File: src/rtl/multiword_adder_ctrl_if.sv
// Handshake bundle between operand producer, word-serial adder and result consumer.
// The controller connects through the slave modport; a producer/consumer pair uses master.
interface multiword_adder_ctrl_if #(
    parameter int WIDTH = 4,
    parameter int WORDS = 4
);
    localparam int TOTAL_W = WIDTH * WORDS;

    logic               i_valid;
    logic               o_ready;
    logic [TOTAL_W-1:0] i_A;
    logic [TOTAL_W-1:0] i_B;
    logic               i_carry;
    logic               o_valid;
    logic               i_ready;
    logic [TOTAL_W-1:0] o_S;
    logic               o_carry;
    logic               o_busy;

    modport slave (
        input  i_valid, i_A, i_B, i_carry, i_ready,
        output o_ready, o_valid, o_S, o_carry, o_busy
    );

    modport master (
        output i_valid, i_A, i_B, i_carry, i_ready,
        input  o_ready, o_valid, o_S, o_carry, o_busy
    );
endinterface

File: src/rtl/multiword_adder_ctrl.sv
// Word-serial adder: one WIDTH-bit slice reused over WORDS cycles, LSW first,
// with a registered carry linking consecutive words.
module multiword_adder_ctrl #(
    parameter int WIDTH = 4,
    parameter int WORDS = 4
) (
    input  logic                 i_clk,
    input  logic                 i_rst_n,
    multiword_adder_ctrl_if.slave bus
);
    localparam int TOTAL_W = WIDTH * WORDS;
    localparam int IDX_W   = (WORDS > 1) ? $clog2(WORDS) : 1;
    localparam logic [IDX_W-1:0] LAST_IDX = IDX_W'(WORDS - 1);

    typedef enum logic [1:0] {
        IDLE = 2'd0,
        RUN  = 2'd1,
        DONE = 2'd2
    } state_t;

    state_t             state;
    state_t             state_next;
    logic [IDX_W-1:0]   idx;
    logic               carry_q;
    logic [TOTAL_W-1:0] a_q;
    logic [TOTAL_W-1:0] b_q;
    logic [TOTAL_W-1:0] s_q;
    logic               cout_q;

    logic               accept;
    logic               last_word;
    logic [WIDTH-1:0]   word_a;
    logic [WIDTH-1:0]   word_b;
    logic [WIDTH:0]     slice_sum;

    // One word of the ripple-carry slice: {carry, sum} = a + b + cin.
    function automatic logic [WIDTH:0] add_word(
        input logic [WIDTH-1:0] a,
        input logic [WIDTH-1:0] b,
        input logic             cin
    );
        return {1'b0, a} + {1'b0, b} + {{WIDTH{1'b0}}, cin};
    endfunction

    always_ff @(posedge i_clk or negedge i_rst_n) begin
        if (!i_rst_n) begin
            state <= IDLE;
        end else begin
            state <= state_next;
        end
    end

    always_comb begin
        state_next = state;
        unique case (state)
            IDLE:    if (bus.i_valid) state_next = RUN;
            RUN:     if (last_word)   state_next = DONE;
            DONE:    if (bus.i_ready) state_next = IDLE;
            default: state_next = IDLE;
        endcase
    end

    assign accept    = (state == IDLE) && bus.i_valid;
    assign last_word = (idx == LAST_IDX);

    always_comb begin
        word_a    = a_q[int'(idx) * WIDTH +: WIDTH];
        word_b    = b_q[int'(idx) * WIDTH +: WIDTH];
        slice_sum = add_word(word_a, word_b, carry_q);
    end

    // Operands are captured once; later changes on the bus cannot disturb a running sum.
    always_ff @(posedge i_clk or negedge i_rst_n) begin
        if (!i_rst_n) begin
            idx     <= '0;
            carry_q <= 1'b0;
            a_q     <= '0;
            b_q     <= '0;
            s_q     <= '0;
            cout_q  <= 1'b0;
        end else if (accept) begin
            a_q     <= bus.i_A;
            b_q     <= bus.i_B;
            carry_q <= bus.i_carry;
            idx     <= '0;
        end else if (state == RUN) begin
            s_q[int'(idx) * WIDTH +: WIDTH] <= slice_sum[WIDTH-1:0];
            carry_q <= slice_sum[WIDTH];
            if (last_word) begin
                cout_q <= slice_sum[WIDTH];
                idx    <= '0;
            end else begin
                idx    <= idx + 1'b1;
            end
        end
    end

    assign bus.o_ready = (state == IDLE);
    assign bus.o_busy  = (state == RUN);
    assign bus.o_valid = (state == DONE);
    assign bus.o_S     = s_q;
    assign bus.o_carry = cout_q;
endmodule

File: src/flat_wrapper.sv
// flat-port wrapper written by rule: the top's interface ports become plain ports
module multiword_adder_ctrl_flat 
#(
    parameter int WIDTH = 4,
    parameter int WORDS = 4
)
  (i_clk, i_rst_n, bus_i_valid, bus_i_A, bus_i_B, bus_i_carry, bus_i_ready, bus_o_ready, bus_o_valid, bus_o_S, bus_o_carry, bus_o_busy);
  multiword_adder_ctrl_if #(.WIDTH(WIDTH), .WORDS(WORDS)) bus_i ();
  input  logic i_clk;
  input  logic i_rst_n;
  input wire logic [$bits(bus_i.i_valid)-1:0] bus_i_valid;
  input wire logic [$bits(bus_i.i_A)-1:0] bus_i_A;
  input wire logic [$bits(bus_i.i_B)-1:0] bus_i_B;
  input wire logic [$bits(bus_i.i_carry)-1:0] bus_i_carry;
  input wire logic [$bits(bus_i.i_ready)-1:0] bus_i_ready;
  output wire logic [$bits(bus_i.o_ready)-1:0] bus_o_ready;
  output wire logic [$bits(bus_i.o_valid)-1:0] bus_o_valid;
  output wire logic [$bits(bus_i.o_S)-1:0] bus_o_S;
  output wire logic [$bits(bus_i.o_carry)-1:0] bus_o_carry;
  output wire logic [$bits(bus_i.o_busy)-1:0] bus_o_busy;
  assign bus_i.i_valid = bus_i_valid;
  assign bus_i.i_A = bus_i_A;
  assign bus_i.i_B = bus_i_B;
  assign bus_i.i_carry = bus_i_carry;
  assign bus_i.i_ready = bus_i_ready;
  assign bus_o_ready = bus_i.o_ready;
  assign bus_o_valid = bus_i.o_valid;
  assign bus_o_S = bus_i.o_S;
  assign bus_o_carry = bus_i.o_carry;
  assign bus_o_busy = bus_i.o_busy;
  multiword_adder_ctrl #(.WIDTH(WIDTH), .WORDS(WORDS)) u_core (.i_clk(i_clk), .i_rst_n(i_rst_n), .bus(bus_i));
endmodule
File: config.mk
export PLATFORM = asap7
export DESIGN_NAME = multiword_adder_ctrl_flat
export DESIGN_NICKNAME = d
export VERILOG_FILES = /design/src/rtl/multiword_adder_ctrl_if.sv /design/src/rtl/multiword_adder_ctrl.sv /design/src/flat_wrapper.sv
export SDC_FILE = /design/constraint.sdc
export NUM_CORES = 1
export LEC_CHECK = 0
export BUFFER_PORTS_ARGS = -buffer_cell BUFx4_ASAP7_75t_R
export CAP_MARGIN = 5
export CORE_MARGIN = 1.2
export CORE_UTILIZATION = 51
export CORNER = TC
export DETAILED_ROUTE_END_ITERATION = 10
export HOLD_SLACK_MARGIN = 8.0
export PLACE_DENSITY = 0.87
export SYNTH_ARGS = -nofsm -noshare
export SYNTH_HDL_FRONTEND = slang
export SYNTH_SLANG_ARGS = --single-unit
File: constraint.sdc
# times in ps, capacitances in fF
create_clock -name i_clk -period 350 [get_ports i_clk]
set_input_delay 52.5 -clock i_clk [delete_from_list [all_inputs] [get_ports i_clk]]
set_output_delay 52.5 -clock i_clk [all_outputs]
set_load 1 [all_outputs]
==> flow_metrics.py, run 1 <==
metrics = {
    "outcome": {
        "status": "finished with violations",
        "failed_checks": "negative setup slack",
    },
    "routing": {
        "dr.first_iter.drc_count": 79,
        "via_density_per_instance": 5.87,
        "detail_route.wl_per_cell_um": 1.59,
        "antenna_violating_nets_post_route": 0,
        "detailroute.wirelength.m3_um": 371,
        "detail_route.wirelength.m2_um": 247,
        "drt_pass1_iterations": 4,
        "wl_m4_um": 81,
        "drt_drc_violations_left": 0,
        "vias": 2695,
        "total_routed_wirelength_um": 729,
    },
    "sta": {
        "timing.final.crit_period_ps": 364,
        "grt_setup_unrepaired": "true",
        "tightestPinTransition_ps": 139,
        "setup_failing_eps_final": 12,
        "setup_slack_ps": -14.0,
        "finalCritPeriodShare_pct": 104,
        "timing_max_transition_violations_final": 0,
        "worst_slew_margin_pct": 56.6,
        "hold_viol": 0,
        "fin_worst_skew_ps": 6.81,
        "max_clock_freq_ghz": 2.75,
    },
    "die": {
        "start_util_pct": 53.2,
        "pin_count": 57,
        "num_rows": 32,
        "die-height_um": 11.3,
        "dieWidth_um": 11.3,
        "die_area_sq_um": 128,
        "core_area_sq_um": 76.5,
    },
    "clock_network": {
        "cts_root_buf": "BUFx2",
        "ctsHtreeMaxLevel": 2,
        "cts_tree": "built",
        "tritoncts_num_sinks": 54,
        "cts_inserted_buffers": 5,
        "clock_tree.buffer_depth": 2,
        "insertion_delay_ps": 59,
        "worst_setup_hold_path_clk_slew_ps": 47,
    },
    "yosys": {
        "yosysTopAreaCellShare_pct": 50.3,
        "largest_family_of_logic_cells_by_synthesized_area": "simple AND/OR/NAND/NOR gates",
        "synth_most_common_cell": "DFFASRHQNx1",
        "post_synth_and_or_nand_nor_area_fraction_pct": 20.0,
        "yosys.cell_types.count": 30,
        "synth_top_area_cell": "DFFASRHQNx1",
        "synth.top_cells.by_area": "DFFASRHQNx1 (50%), AO21x1 (8.8%), NOR2x1 (7.3%)",
        "post_syn_instances": 280,
        "synth_xor_xnor_area_share_pct": 1.25,
        "post_synth_fa_ha_maj_area_fraction_pct": 1.65,
        "total_of_flip_flops_plus_latches_after_synthesis": 54,
        "post_synth_instance_area_sq_um": 40.7,
        "ys_top_cells_by_count": "DFFASRHQNx1 (54), AO21x1 (41), INVx1 (35)",
        "synthArstFlopShare_pct": 100,
        "post_synth.cell_area_avg_sq_um": 0.145,
        "ys.flop_type": "DFFASRHQNx1",
        "share_of_synthesized_area_occupied_by_flip_flops_and_latches_pct": 50.3,
        "synth_compound_gate_area_share_pct": 19.1,
        "synth-warning-count": 1,
    },
    "finish": {
        "nets": 433,
        "final_cells": 459,
        "layout-area-overhead-vs-synth_pct": 26.5,
        "antennaDiodeCount": 0,
        "fillerInstances": 399,
        "post_route_cells_drive_above_1_share_pct": 33.4,
    },
    "setup_path": {
        "worst-path-max-fanout": 7,
        "critPathArrivalTime_ps": 406,
        "crit_required_ps": 392,
        "critical_path_sink_type": "flip-flop",
        "critPathLaunchType": "flip-flop",
        "timing.setup.critical_path_class": "flip-flop to flip-flop",
    },
    "power": {
        "vdd.ir_drop.worst_uv": 6490,
        "p_leak_uw": 0.0332,
        "totalPowerFinal_uw": 1220,
        "power_per_cell_area_nw_per_um2": 23600,
    },
    "grt": {
        "grt_usage_pct": 7.24,
        "number_of_global_route_vias_before_repair": 2692,
        "grt_start_max_net_pins": 67,
        "grt.overflow.total": 0,
        "grt_pass1_wl_um": 1200,
    },
    "worst_hold_path": {
        "timing.hold.worst.class": "input port to asynchronous set/reset pin",
    },
    "placement": {
        "placement.io_buffers": 56,
        "dp_slack_ps": -8.15,
        "place_congestion": 0.546,
        "numPlacedInstances": 448,
        "detailedPlacementHpwl_um": 567,
    },
    "run": {
        "max_cap_viol_count": 0,
    },
}
==> cells in the final DEF, fill, tap and decap left out, drive strengths merged <==
cell	count
OR4	4
OA31	4
AO21	41
XOR2	1
FA	2
OR3	3
INV	37
NOR2	34
AND2	8
XNOR2	2
BUF	77
MAJ	2
TIEHI	54
AND4	2
AND3	1
DFFASRHQN	54
NOR3	1
AO32	1
OA211	11
OA21	15
NAND2	28
OR2	10
OAI21	2
AO221	1
==> cell families after synthesis <==
| kind of cell | after synthesis |
|---|---|
| buffers and inverters | 52 |
| AO/OA/AOI/OAI | 75 |
| AND/OR/NAND/NOR | 91 |
| flip-flops | 54 |
| XOR/XNOR | 3 |
| adder cells (fa/ha/maj) | 4 |
| other | 1 |
==> flip-flops by register name, indices dropped and copies added, names as in the netlist <==
name and flops:
u_core.bus.o_carry 1, u_core.state 2, u_core.bus.o_S 16, u_core.idx 2, u_core.a_q 16, u_core.carry_q 1, u_core.b_q 16
==> final cells by class <==
| type | count | area (sq um) | area share [%] |
|---|---|---|---|
| clock inverters | 1 | 0.0729 | 0.142 |
| multi-input cells | 173 | 17.3 | 33.7 |
| tie cells | 54 | 2.36 | 4.59 |
| flip-flops and latches | 54 | 20.5 | 39.7 |
| well taps | 64 | 1.87 | 3.62 |
| repair buffers | 70 | 7.04 | 13.7 |
| clock buffers | 7 | 0.773 | 1.50 |
| inverters | 36 | 1.59 | 3.09 |
==> worst max-delay path: stages (launching register included) <==
cell         delay [ps]
DFFASRHQNx1          70
BUFx6f               26
AND2x4               20
AO21x1               21
OR2x2                22
OA21x2               20
FAx1                 44
OR3x1                26
AND4x2               36
OA21x2               30
OA31x2               32
==> where the power goes <==
group | switching, uW | internal [uW]
sequential | 75.1 | 316
combinational | 338 | 393
clock | 55.8 | 39.8
total | 468 | 749
==> final timing paths <==
check	start	end	slack, ps	cells past startpoint
worst min register to register	u_core.bus.o_S[9]	u_core.bus.o_S[9]	68	2
worst max register to register	u_core.idx[1]	u_core.bus.o_S[7]	-14	10
min in group i_clk	bus_i_A[14]	u_core.a_q[14]	12	2
worst min-delay path	i_rst_n	u_core.bus.o_S[12]	7	1
worst max-delay path	u_core.idx[1]	u_core.bus.o_S[7]	-14	10
max in group asynchronous	i_rst_n	u_core.a_q[8]	299	1
==> through the flow <==
stage | TNS, ps | utilization [%] | hold slack (ps) | area (sq um)
2_1_floorplan | -220 | - | 31.3 | 43.2
3_3_place_gp | 0 | 65.6 | 70.1 | 50.2
3_5_place_dp | -16.0 | 65.6 | 71.2 | 50.2
4_1_cts | -87.7 | 67.1 | 11.7 | 51.3
5_1_grt | -179 | 67.3 | 8.14 | 51.5
6_report | -81.2 | 67.3 | 7.48 | 51.5
==> routing by layer <==
metal	vias up	share of wire, %	GRT usage, %
M1	1065	-	-
M2	1429	34	15.1
M3	173	51	15.2
M4	28	11	2.78
M5	0	4.0	2.22
M6	0	0	0
M7	-	0	0
==> repair_timing <==
item                       in CTS  in global routing
hold buffers                    0                  1
setup buffers                   2                  0
pin swaps                       8                  3
resized for setup               1                  1
hold endpoints to repair        0                  1
setup endpoints to repair      10                 14
Note: power is estimated with default switching activity, not from simulation.
==> run 2: changes to the inputs <==
--- a/config.mk
+++ b/config.mk
@@ -8,3 +8,2 @@
 export BUFFER_PORTS_ARGS = -buffer_cell BUFx4_ASAP7_75t_R
-export CAP_MARGIN = 5
 export CORE_MARGIN = 1.2
--- a/constraint.sdc
+++ b/constraint.sdc
@@ -4,2 +4,2 @@
 set_output_delay 52.5 -clock i_clk [all_outputs]
-set_load 1 [all_outputs]
+set_load 10 [all_outputs]
==> run 2 against run 1 <==
Net effect:
- the flow still finishes with violations (negative setup slack)
- count of clock-buffer cells in the layout decreased by 2
- first-iteration DRC count shrank 7.6%
- sequential share of layout area increased by 0.15 points
- sequential power about the same
- largest cell class unchanged
==> flow_metrics.py, run 2 (same netlist as run 1, synthesis figures left out) <==
metrics = {
    "outcome": {
        "status": "finished with violations",
        "failed_checks": "negative setup slack",
    },
    "sta": {
        "timing.final.crit_period_ps": 374,
        "grt_setup_unrepaired": "true",
        "setup_slack_ps": -23.6,
        "tightestPinTransition_ps": 160,
        "worst_slew_margin_pct": 49.9,
        "finalCritPeriodShare_pct": 107,
        "timing_max_transition_violations_final": 0,
        "setup_failing_eps_final": 14,
        "fin_worst_skew_ps": 6.29,
        "max_clock_freq_ghz": 2.68,
        "hold_viol": 0,
    },
    "grt": {
        "grt_pass1_wl_um": 1190,
        "grt_start_max_net_pins": 67,
        "grt.overflow.total": 0,
        "grt_usage_pct": 7.18,
        "number_of_global_route_vias_before_repair": 2671,
    },
    "clock_network": {
        "cts_root_buf": "BUFx2",
        "clock_tree.buffer_depth": 2,
        "insertion_delay_ps": 60,
        "ctsHtreeMaxLevel": 2,
        "cts_inserted_buffers": 5,
        "worst_setup_hold_path_clk_slew_ps": 52,
        "cts_tree": "built",
        "tritoncts_num_sinks": 54,
    },
    "die": {
        "dieWidth_um": 11.3,
        "num_rows": 32,
        "pin_count": 57,
        "core_area_sq_um": 76.5,
        "die-height_um": 11.3,
        "die_area_sq_um": 128,
        "start_util_pct": 53.2,
    },
    "finish": {
        "nets": 437,
        "final_common_cell": "BUFx4",
        "antennaDiodeCount": 0,
        "mostFrequentLayoutCells": "BUFx4 (56), DFFASRHQNx1 (54), TIEHIx1 (54)",
        "final_core_utilization_pct": 67.1,
        "final_cells": 463,
        "layout-area-overhead-vs-synth_pct": 26.1,
        "stdcell_area_sq_um": 51.3,
        "post_route_cells_drive_above_1_share_pct": 33.8,
    },
    "routing": {
        "antenna_violating_nets_post_route": 0,
        "via_density_per_instance": 5.91,
        "drt_drc_violations_left": 0,
        "detail_route.wl_per_cell_um": 1.59,
        "total_routed_wirelength_um": 734,
        "drt_pass1_iterations": 4,
        "dr.first_iter.drc_count": 73,
        "vias": 2735,
    },
    "power": {
        "switchingPower_uw": 584,
        "internal-power_uw": 719,
        "pwr-share-comb_pct": 63.8,
        "seqPwrFrac_pct": 30.1,
        "p_leak_uw": 0.0327,
        "vdd.ir_drop.worst_uv": 7420,
        "power_per_cell_area_nw_per_um2": 25400,
        "clkPwrFrac_pct": 6.1,
        "netSwitchingFraction_pct": 44.8,
    },
    "setup_path": {
        "worst_path_most_repeated_cell": "OA21x2",
        "crit_path_cell_trace": "AND2x2, AO21x1, OR2x2, OA21x2, FAx1, OR3x1, AND4x2, OA21x2, OA31x2",
        "worst-path-max-fanout": 7,
        "critPathLaunchType": "flip-flop",
        "critPathArrivalTime_ps": 418,
        "critical_path_buf_inv_count": 0,
        "largest_incremental_delay_on_the_critical_path_ps": 92,
        "timing.setup.critical_path_class": "flip-flop to flip-flop",
        "critical_path_sink_type": "flip-flop",
        "slowest_stage": "DFFASRHQNx1",
        "crit_required_ps": 394,
        "cp_top_family": "simple AND/OR/NAND/NOR gates",
    },
    "placement": {
        "placement.io_buffers": 56,
        "numPlacedInstances": 444,
        "detailedPlacementHpwl_um": 556,
        "place_congestion": 0.566,
        "postPlaceCellArea_sq_um": 49.9,
    },
    "run": {
        "max_cap_viol_count": 0,
    },
    "worst_hold_path": {
        "timing.hold.worst.class": "input port to flip-flop",
    },
}
[run 2: area by class of cell]
class	instances	area, sq um
sequential	54	20.5
tap	64	1.87
fill	386	25.2
inverter	36	1.59
tie	54	2.36
multi-input combinational	173	17.1
timing repair buffer	74	7.28
clock buffer	5	0.365
clock inverter	3	0.248
[run 2: what timing repair did]
action,CTS,global route
cloned,0,0
hold buffers,0,9
resized for setup,0,0
setup buffers,2,0
endpoints found under the hold margin,0,18
endpoints found under the setup margin,14,14
pin swaps,7,0
[run 2: layer usage]
layer / wire length, um / up-vias / track usage [%]
M7: 0 / - / 0
M6: 0 / 0 / 0
M5: 30 / 0 / 2.25
M4: 77 / 31 / 2.59
M3: 374 / 177 / 15.1
M2: 251 / 1453 / 15.1
M1: - / 1074 / -
[run 2: power by group through the flow]
stage / Clock [uW] / Sequential [uW] / Combinational, uW
final: 79.2 / 392 / 831
after global routing: 83.3 / 398 / 867
after CTS: 79.4 / 393 / 832
after detailed placement: 0 / 400 / 823
after global placement: 0 / 398 / 810
after floorplan: 0 / 386 / 712
[run 2: path summary, 6_finish.rpt]
path	cells past startpoint	end	startpoint	slack (ps)
worst max-delay path	9	u_core.bus.o_S[7]	u_core.idx[1]	-24
worst min-delay path	2	u_core.b_q[3]	bus_i_B[3]	11
worst max register to register	9	u_core.bus.o_S[7]	u_core.idx[1]	-24
worst min register to register	2	u_core.bus.o_S[0]	u_core.bus.o_S[0]	68
max in group asynchronous	2	u_core.idx[0]	i_rst_n	283
min in group asynchronous	2	u_core.bus.o_S[12]	i_rst_n	16
[run 2: metrics by stage]
stage / worst slack (ps) / TNS [ps] / hold slack [ps] / total power [uW]
floorplan: -31.7 / -230 / 31.3 / 1100
global placement: -11.8 / -56.1 / 70.4 / 1210
detailed placement: -18.2 / -129 / 70.9 / 1220
CTS: -22.1 / -214 / 9.50 / 1300
global route: -35.7 / -403 / 8.27 / 1350
finish: -23.6 / -231 / 10.6 / 1300
